## src/rtl/pipe_pkg.sv

```systemverilog
// rtl/pipe_pkg.sv - shared types and per-stage bus widths for pipeline stage registers
//
// Purpose : state encoding for pipe_stage_reg, datapath widths, and the
//           per-stage control/data bus widths and control reset values used
//           by the stage wrappers that pack/unpack their buses.
// Ports   : none (package).

package pipe_pkg;

    typedef enum logic [1:0] {
        EMPTY = 2'd0,
        ONE   = 2'd1,
        TWO   = 2'd2
    } state_e;

    localparam int XLEN       = 32;
    localparam int REG_ADDR_W = 5;
    localparam int WB_SEL_W   = 2;

    // IF/ID: control = {valid_instr}, data = {pc, pc4, instr}
    localparam int IFID_CTRL_W = 1;
    localparam int IFID_DATA_W = 3 * XLEN;
    localparam logic [IFID_CTRL_W-1:0] IFID_CTRL_RST = '0;

    // ID/EX: control = {reg_we, wb_sel[1:0], mem_rd, mem_wr, alu_op[3:0]},
    //        data    = {pc4, rs1_data, rs2_data}
    localparam int IDEX_CTRL_W = 9;
    localparam int IDEX_DATA_W = 3 * XLEN;
    localparam logic [IDEX_CTRL_W-1:0] IDEX_CTRL_RST = '0;

    // EX/MEM: control = {reg_we, wb_sel[1:0], mem_rd, mem_wr},
    //         data    = {pc4, alu, rs2_data, rd_addr}
    localparam int EXMEM_CTRL_W = 5;
    localparam int EXMEM_DATA_W = 3 * XLEN + REG_ADDR_W;
    localparam logic [EXMEM_CTRL_W-1:0] EXMEM_CTRL_RST = '0;

    // MEM/WB: control = {reg_we, wb_sel[1:0], mem_rd},
    //         data    = {pc4, alu, mem_rd_data, rd_addr}
    localparam int MEMWB_CTRL_W = 1 + WB_SEL_W + 1;
    localparam int MEMWB_DATA_W = 3 * XLEN + REG_ADDR_W;
    localparam logic [MEMWB_CTRL_W-1:0] MEMWB_CTRL_RST = '0;

    // Number of entries held in a given state.
    function automatic logic [1:0] level_of(input state_e s);
        case (s)
            ONE:     level_of = 2'd1;
            TWO:     level_of = 2'd2;
            default: level_of = 2'd0;
        endcase
    endfunction

endpackage

```

## src/rtl/pipe_stage_reg.sv

```systemverilog
// rtl/pipe_stage_reg.sv - generic valid/ready pipeline stage register with optional skid entry
//
// Purpose : holds one (SKID=0) or up to two (SKID=1) transfers between two
//           pipeline stages. Control is forced to CTRL_RST whenever the head
//           is not valid; data is never gated or cleared by flush.
// Ports   :
//   CLK        in   rising-edge clock
//   RESET_N    in   synchronous active-low reset
//   FLUSH      in   synchronous kill of all held entries
//   IN_VALID   in   upstream has a transfer
//   IN_READY   out  stage can accept (registered when SKID=1)
//   IN_CTRL    in   upstream control bus
//   IN_DATA    in   upstream payload bus
//   OUT_VALID  out  head entry valid
//   OUT_READY  in   downstream accepts
//   OUT_CTRL   out  head control, CTRL_RST when not valid
//   OUT_DATA   out  head payload
//   LEVEL      out  entries held (0..2)

module pipe_stage_reg
    import pipe_pkg::*;
#(
    parameter int                 DATA_W   = 96,
    parameter int                 CTRL_W   = 9,
    parameter logic [CTRL_W-1:0]  CTRL_RST = '0,
    parameter bit                 SKID     = 1'b1
) (
    input  logic              CLK,
    input  logic              RESET_N,
    input  logic              FLUSH,
    input  logic              IN_VALID,
    output logic              IN_READY,
    input  logic [CTRL_W-1:0] IN_CTRL,
    input  logic [DATA_W-1:0] IN_DATA,
    output logic              OUT_VALID,
    input  logic              OUT_READY,
    output logic [CTRL_W-1:0] OUT_CTRL,
    output logic [DATA_W-1:0] OUT_DATA,
    output logic [1:0]        LEVEL
);

    state_e            r_state;
    state_e            w_next_state;
    logic              r_in_ready;
    logic [CTRL_W-1:0] r_main_ctrl;
    logic [DATA_W-1:0] r_main_data;
    logic [CTRL_W-1:0] r_skid_ctrl;
    logic [DATA_W-1:0] r_skid_data;

    logic w_in_xfer;
    logic w_out_xfer;
    logic w_load_main_in;
    logic w_load_main_skid;
    logic w_load_skid;

    // State register; ready is registered from the next state so that the
    // upstream ready path does not depend on OUT_READY in skid mode.
    always_ff @(posedge CLK) begin
        if (!RESET_N) begin
            r_state    <= EMPTY;
            r_in_ready <= 1'b0;
        end else begin
            r_state    <= w_next_state;
            r_in_ready <= (w_next_state != TWO);
        end
    end

    // Next-state and entry-load decisions. FLUSH outranks any input transfer;
    // a same-cycle output transfer needs no action because the state empties.
    always_comb begin
        w_next_state     = r_state;
        w_load_main_in   = 1'b0;
        w_load_main_skid = 1'b0;
        w_load_skid      = 1'b0;
        if (FLUSH) begin
            w_next_state = EMPTY;
        end else begin
            case (r_state)
                EMPTY: begin
                    if (w_in_xfer) begin
                        w_next_state   = ONE;
                        w_load_main_in = 1'b1;
                    end
                end
                ONE: begin
                    if (w_in_xfer && w_out_xfer) begin
                        w_load_main_in = 1'b1;
                    end else if (w_in_xfer && SKID) begin
                        w_next_state = TWO;
                        w_load_skid  = 1'b1;
                    end else if (w_out_xfer) begin
                        w_next_state = EMPTY;
                    end
                end
                TWO: begin
                    if (w_out_xfer) begin
                        w_next_state     = ONE;
                        w_load_main_skid = 1'b1;
                    end
                end
                default: w_next_state = EMPTY;
            endcase
        end
    end

    // Outputs and transfer strobes.
    always_comb begin
        OUT_VALID = (r_state != EMPTY);
        OUT_CTRL  = OUT_VALID ? r_main_ctrl : CTRL_RST;
        OUT_DATA  = r_main_data;
        LEVEL     = level_of(r_state);
        if (SKID) begin
            IN_READY = r_in_ready && !FLUSH && RESET_N;
        end else begin
            IN_READY = (!OUT_VALID || OUT_READY) && !FLUSH && RESET_N;
        end
        w_in_xfer  = IN_VALID && IN_READY;
        w_out_xfer = OUT_VALID && OUT_READY;
    end

    // Entry storage: control and data of one transfer always move together.
    always_ff @(posedge CLK) begin
        if (!RESET_N) begin
            r_main_ctrl <= CTRL_RST;
            r_main_data <= '0;
            r_skid_ctrl <= CTRL_RST;
            r_skid_data <= '0;
        end else if (FLUSH) begin
            r_main_ctrl <= CTRL_RST;
        end else begin
            if (w_load_main_in) begin
                r_main_ctrl <= IN_CTRL;
                r_main_data <= IN_DATA;
            end else if (w_load_main_skid) begin
                r_main_ctrl <= r_skid_ctrl;
                r_main_data <= r_skid_data;
            end
            if (w_load_skid) begin
                r_skid_ctrl <= IN_CTRL;
                r_skid_data <= IN_DATA;
            end
        end
    end

endmodule

```

## config.mk

```make
export PLATFORM = asap7
export DESIGN_NAME = pipe_stage_reg
export DESIGN_NICKNAME = d
export VERILOG_FILES = /design/src/rtl/pipe_pkg.sv /design/src/rtl/pipe_stage_reg.sv
export SDC_FILE = /design/constraint.sdc
export NUM_CORES = 1
export LEC_CHECK = 0
export ABC_CLOCK_PERIOD_IN_PS = 550
export BUFFER_PORTS_ARGS = -buffer_cell BUFx2_ASAP7_75t_R
export CAP_MARGIN = 15
export CORE_ASPECT_RATIO = 1.75
export CORE_MARGIN = 1.5
export CORE_UTILIZATION = 25
export CORNER = BC
export CTS_BUF_LIST = BUFx2_ASAP7_75t_R BUFx4_ASAP7_75t_R BUFx8_ASAP7_75t_R
export DETAILED_ROUTE_END_ITERATION = 7
export PLACE_DENSITY = 0.5
export SLEW_MARGIN = 20
export SYNTH_ARGS = -nofsm -noshare
export SYNTH_HDL_FRONTEND = slang
export SYNTH_SLANG_ARGS = --single-unit
```

## constraint.sdc

```tcl
# times in ps, capacitances in fF
create_clock -name CLK -period 550 [get_ports CLK]
set_input_delay 110 -clock CLK [delete_from_list [all_inputs] [get_ports CLK]]
set_output_delay 110 -clock CLK [all_outputs]
set_load 5 [all_outputs]
```

**After elaboration in Yosys (flattened, before gate mapping)**

Cells that the tools add are included.
W data, S select, Z words.

- Equality and inequality tests: 3
- Muxes and demuxes: 23
- Bitwise operators: 2
- Reductions and logical operators: 12

Operators by type and width:

| kind | count |
|---|---|
| $mux W96 | 2 |
| $mux W9 | 3 |
| $mux W2 | 6 |
| $mux W1 | 9 |
| $pmux W2 S3 | 1 |
| $logic_and A1 B1 Y1 | 5 |
| $pmux W2 S2 | 1 |
| $reduce_and A2 Y1 | 2 |
| $reduce_bool A2 Y1 | 2 |
| $eq A2 B1 Y1 const B | 1 |
| $eq A2 B2 Y1 const B | 1 |
| $logic_not A2 Y1 | 1 |
| $ne A2 B2 Y1 const B | 1 |
| $not A1 Y1 | 2 |
| $pmux W1 S2 | 1 |
| $reduce_or A2 Y1 | 1 |
| $logic_not A1 Y1 | 1 |

- Register bits after elaboration: 213
- Input port bits: 110
- Output and inout port bits: 109
- Word-level logic and storage cells: 46

**Logic depth before layout (Yosys ltp)**

Gate-level depths: netlist (run 1).

- Depth after elaboration: 10
- Depth in mapped cells: 7
- Mapped depth without buffers: 4

**Least setup slack after synthesis (run 1)**

OpenSTA, ideal clock, no wires.

- Path type: input to output
- Start: in RESET_N
- End: out IN_READY
- Arrival time: 173.2 ps
- Data required time: 440.0 ps
- Path slack: 266.8 ps
- Cell stages on the path: 3
- Path buffers: 2
- Cells stage by stage: BUFx6f BUFx2 AND3x1

- Cells in the longest elaborated chain, start to end: 1

Ends and longest elaborated chain:

| item | RTL line | source |
|---|---|---|
| from (decl) | pipe_stage_reg.sv:29 | `input logic RESET_N,` |
| $logic_and A1 B1 Y1 | pipe_stage_reg.sv:113 | `IN_READY = r_in_ready && !FLUSH && RESET_N;` |
| to (decl) | pipe_stage_reg.sv:32 | `output logic IN_READY,` |

Every way passes these cells.

**Final worst setup path (run 1)**

Ends and elaborated chain as after synthesis.

==> results.cfg, run 1 <==
[pwr]
power_density_mw_per_mm2 = 7550
peakVddDrop_uv = 1740
leakagePower_nw = 101

[logic_synthesis]
syn_nets = 1186
syn_inst = 1076
synthesis.area_um2 = 135
ys_types = 22
ys_top_cells_by_area = DFFHQNx1 (46%), NAND2x1 (14%), AO32x1 (9.2%)
yosys_warnings = 1
synth_top_area_frac = 0.462
yosys_register_bits = 213
yosysTopAreaCell = DFFHQNx1
syn_area_per_cell_um2 = 0.125
seq_area_frac_synth = 0.462

[grt]
grtUsagem2 = 0.131
grt_use_total = 0.0636
grt_pass1_vias = 9832
use_m4 = 0.0226
use_m3 = 0.133
grt_pass1_wl_mm = 5.66
grt_overflow = 0
busiest_layer = M3
grt_max_degree = 107

[layout]
antenna_cells = 0
drive_gt1_frac = 0.314
fillers = 2463
area_delta_synth_final_pct = 16.9
finalInstanceArea_um2 = 157
fin_nets = 1352

[die]
ios = 219
initial_core_util = 0.252
fp.dieW_um = 20.5
die_y_um = 33.7
coreArea_um2 = 534
dieArea_um2 = 692
num_rows = 113

[route]
routed_wl_mm = 3.77
drc_errors = 0
vias_per_cell = 6.89
drt_iter0_drc = 235
drtAntennaViolNets = 0
firstDrtPassIters = 4
detail_route.wl_per_cell_um = 2.54
num_vias = 10200

[sta]
post-route-period-util = 0.602
setup_slack_ps = 219
finalHoldViolations = 0
finClkSkew_ps = 4.22
rsz0062_at_grt = false
slew_headroom = 0.492
setup_violations = 0
setup_tns_ps = 0
drv_slew = 0
fmax_mhz = 3020
tightest_slew_ps = 163
period_needed_ps = 331

[clocking]
worstSkewPairLatency_ps = 64
post-cts-setup-buffers = 0
cts_sinks = 213
root_buffer = BUFx8
cts_tree = built
clk_path_buf_depth = 3
hold_buffers = 0
cts_htree_levels = 1
numCtsBuffers = 25
cts_resized = 0
clk_pin_slew_ps = 12

[hold_path]
hold_path_class = reg2reg

[worst_setup_path]
path_max_fanout = 44
start_kind = primary input
path_class = in2out
cp.required_ps = 440
end_kind = output pin
cp.arrival_ps = 221

[placement]
place_area_um2 = 151
gp_congestion = 0.547
place.port_buffers = 218
dp_slack_ps = 163
dpl.hpwl_mm = 2.28

[flow_run]
drv_cap = 0

[outcome]
status = finished clean
where the power goes:
part           internal (mW)  total [mW]  switching [mW]
Sequential             0.601       0.610         0.00863
Combinational         0.0382      0.0952          0.0569
Clock                  0.267       0.482           0.216
cells in the mapped netlist, drive strengths merged:
cell	n
OR4	2
OR3	107
BUF	93
AND2	7
AO21	2
INV	209
AND5	1
OAI21	1
AOI21	1
AND4	3
NAND2	211
NOR2	13
AO32	106
DFFHQN	213
OA211	105
OA21	1
AND3	1
logic make-up after synthesis:
kind of cell,count (synthesis),share of synthesized area
buf+inv,302,0.125
flops,213,0.462
compound gates,216,0.187
simple gates,345,0.227
worst max-delay path, cell delays in order:
cell,delay (ps)
BUFx2,48
AND3x1,30
BUFx2,22
worst paths after layout:
kind | start | to | slack (ps) | cells past startpoint
worst min-delay path | r_skid_data[64] | OUT_DATA[64] | 48 | 2
worst max register to register | r_state[0] | OUT_DATA[3] | 273 | 4
worst min register to register | r_skid_data[64] | OUT_DATA[64] | 48 | 2
worst max-delay path | RESET_N | IN_READY | 219 | 3
placed cells by master (no fill, tap or decap), drive strengths merged:
master  synthesis  layout
AO21            2       2
OR4             2       2
AND5            1       1
AND4            3       3
NAND2         211     211
AND3            1       1
AO32          106     106
AND2            7       7
OA21            1       1
DFFHQN        213     213
OA211         105     105
BUF            93     270
NOR2           13      13
OAI21           1       1
INV           209     213
OR3           107     107
AOI21           1       1
per-layer routing:
| metal | part of all wire | vias up | wire [um] |
|---|---|---|---|
| M7 | 0 | - | 0 |
| M6 | 0 | 0 | 0 |
| M5 | 0.046 | 0 | 173 |
| M4 | 0.094 | 129 | 356 |
| M3 | 0.49 | 636 | 1830 |
| M2 | 0.37 | 5526 | 1410 |
| M1 | - | 3925 | - |
metrics by stage:
step	instances	hold WS [ps]	utilization	power (mW)
after CTS	1483	47.8	0.294	1.20
after global placement	1441	49.6	0.283	0.724
after detailed placement	1441	49.7	0.283	0.724
after floorplan	1076	48.3	-	0.686
final	1483	47.5	0.294	1.19
after global routing	1483	48.9	0.294	1.22
layout make-up:
class                      instances  area [um^2]  area share
tap                              226         6.59      0.0419
clock buffer                      38         5.83      0.0371
clock inverter                     4        0.277     0.00176
multi-input combinational        561         55.8       0.355
timing repair buffer             232         17.5       0.111
sequential                       213         62.1       0.395
inverter                         209         9.17      0.0583
state kept, by name (all words and copies together), names as in the netlist:
register / flops
r_main_ctrl: 9
r_skid_data: 96
OUT_DATA: 96
r_skid_ctrl: 9
r_in_ready: 1
r_state: 2
No activity file was read; power rests on OpenSTA's default activity.
==> inputs of run 2 (changes only) <==
ABC_CLOCK_PERIOD_IN_PS = 280   (was 550)
PLACE_DENSITY = 0.52   (was 0.5)
clock period = 280 ps   (was 550 ps; I/O delays follow)
==> results.cfg, run 2 (synthesized netlist as in run 1, its figures left out) <==
[route]
routed_wl_mm = 3.74
drtAntennaViolNets = 0
firstDrtPassIters = 6
vias_per_cell = 6.86
detail_route.wl_per_cell_um = 2.49
num_vias = 10300
drt_iter0_drc = 283
drc_errors = 0

[grt]
grt_use_total = 0.0627
grt_max_degree = 115
grt_pass1_vias = 9760
grt_overflow = 0
grt_pass1_wl_mm = 5.57

[layout]
fillers = 2442
layout_common_cells = BUFx2 (231), DFFHQNx1 (213), NAND2x1 (211)
drive_gt1_frac = 0.324
fin_nets = 1369
final_cells = 1501
final_common_cell = BUFx2
antenna_cells = 0
utilization = 0.299
area_delta_synth_final_pct = 18.8

[worst_setup_path]
cp.required_ps = 224
path_class = reg2out
start_kind = flip-flop
path_max_fanout = 10
end_kind = output pin
slowest_stage = DFFHQNx1
crit_path_cell_trace = AND2x2 -> NOR2x1 -> BUFx2
cp.arrival_ps = 193
critical_path.max_stage_delay_ps = 51

[placement]
place.port_buffers = 218
gp_congestion = 0.528
dpl.cell_count = 1452
dp_slack_ps = -0.321
dpl.hpwl_mm = 2.32

[outcome]
status = finished clean

[sta]
setup_violations = 0
finalHoldViolations = 0
finClkSkew_ps = 4.55
rsz0062_at_grt = false
post-route-period-util = 0.891
drv_slew = 0
fmax_mhz = 4010
setup_slack_ps = 30.5
slew_headroom = 0.510
period_needed_ps = 249
tightest_slew_ps = 157

[flow_run]
drv_cap = 0

[clocking]
clk_pin_slew_ps = 13
numCtsBuffers = 25
root_buffer = BUFx8
cts_resized = 0
worstSkewPairLatency_ps = 64
cts_sinks = 213
cts_htree_levels = 1
post-cts-setup-buffers = 0
hold_buffers = 6
cts_tree = built
clk_path_buf_depth = 3

[die]
fp.dieW_um = 20.5
die_y_um = 33.7
dieArea_um2 = 692
coreArea_um2 = 534
num_rows = 113
initial_core_util = 0.252
ios = 219

[pwr]
power_density_mw_per_mm2 = 14600
leakagePower_nw = 105
peakVddDrop_uv = 3510
fin_total_pwr_mw = 2.34

[hold_path]
hold_path_class = in2reg
## run 2: power by group
group          internal [mW]  switching [mW]
Combinational         0.0795           0.113
Clock                  0.510           0.436
Sequential              1.18          0.0167
## run 2: per-layer routing
metal  track usage  vias to the layer above  wire length (um)
M6               0                        0                 0
M3           0.131                      671              1820
M2           0.132                     5528              1410
M4          0.0215                      132               363
M1               -                     3960                 -
M7               0                        -                 0
M5          0.0189                        0               144
## run 2: final timing paths
path	start	end	slack (ps)	cells after the start
worst max-delay path	r_state[0]	OUT_CTRL[0]	31	3
worst min-delay path	IN_DATA[60]	OUT_DATA[60]	5	2
worst max register to register	r_state[0]	r_main_ctrl[7]	32	5
worst min register to register	r_skid_data[67]	OUT_DATA[67]	47	2
## run 2: per-stage QoR
| stage | instance area, um^2 | setup TNS (ps) | hold slack (ps) |
|---|---|---|---|
| final | 160 | 0 | 5.09 |
| after global routing | 160 | 0 | 0.308 |
| after CTS | 160 | 0 | 0.00745 |
| after detailed placement | 153 | -0.321 | 49.8 |
| after global placement | 153 | 0 | 49.4 |
| after floorplan | 135 | 0 | 48.3 |
## run 2: cell type report
| cell class | instances | area, um^2 | share of cell area |
|---|---|---|---|
| Sequential cell | 213 | 62.1 | 0.389 |
| Multi-Input combinational cell | 561 | 55.8 | 0.349 |
| Timing Repair Buffer | 249 | 19.9 | 0.125 |
| Inverter | 209 | 9.17 | 0.0574 |
| Tap cell | 226 | 6.59 | 0.0412 |
| Clock buffer | 36 | 5.58 | 0.0349 |
| Clock inverter | 7 | 0.744 | 0.00465 |
## run 2: worst max-delay path, delay by kind of cell (launching register included)
family / cells / cell delay (ps)
flip-flops: 1 / 51
buffers and inverters: 1 / 21
AND/OR/NAND/NOR: 2 / 47
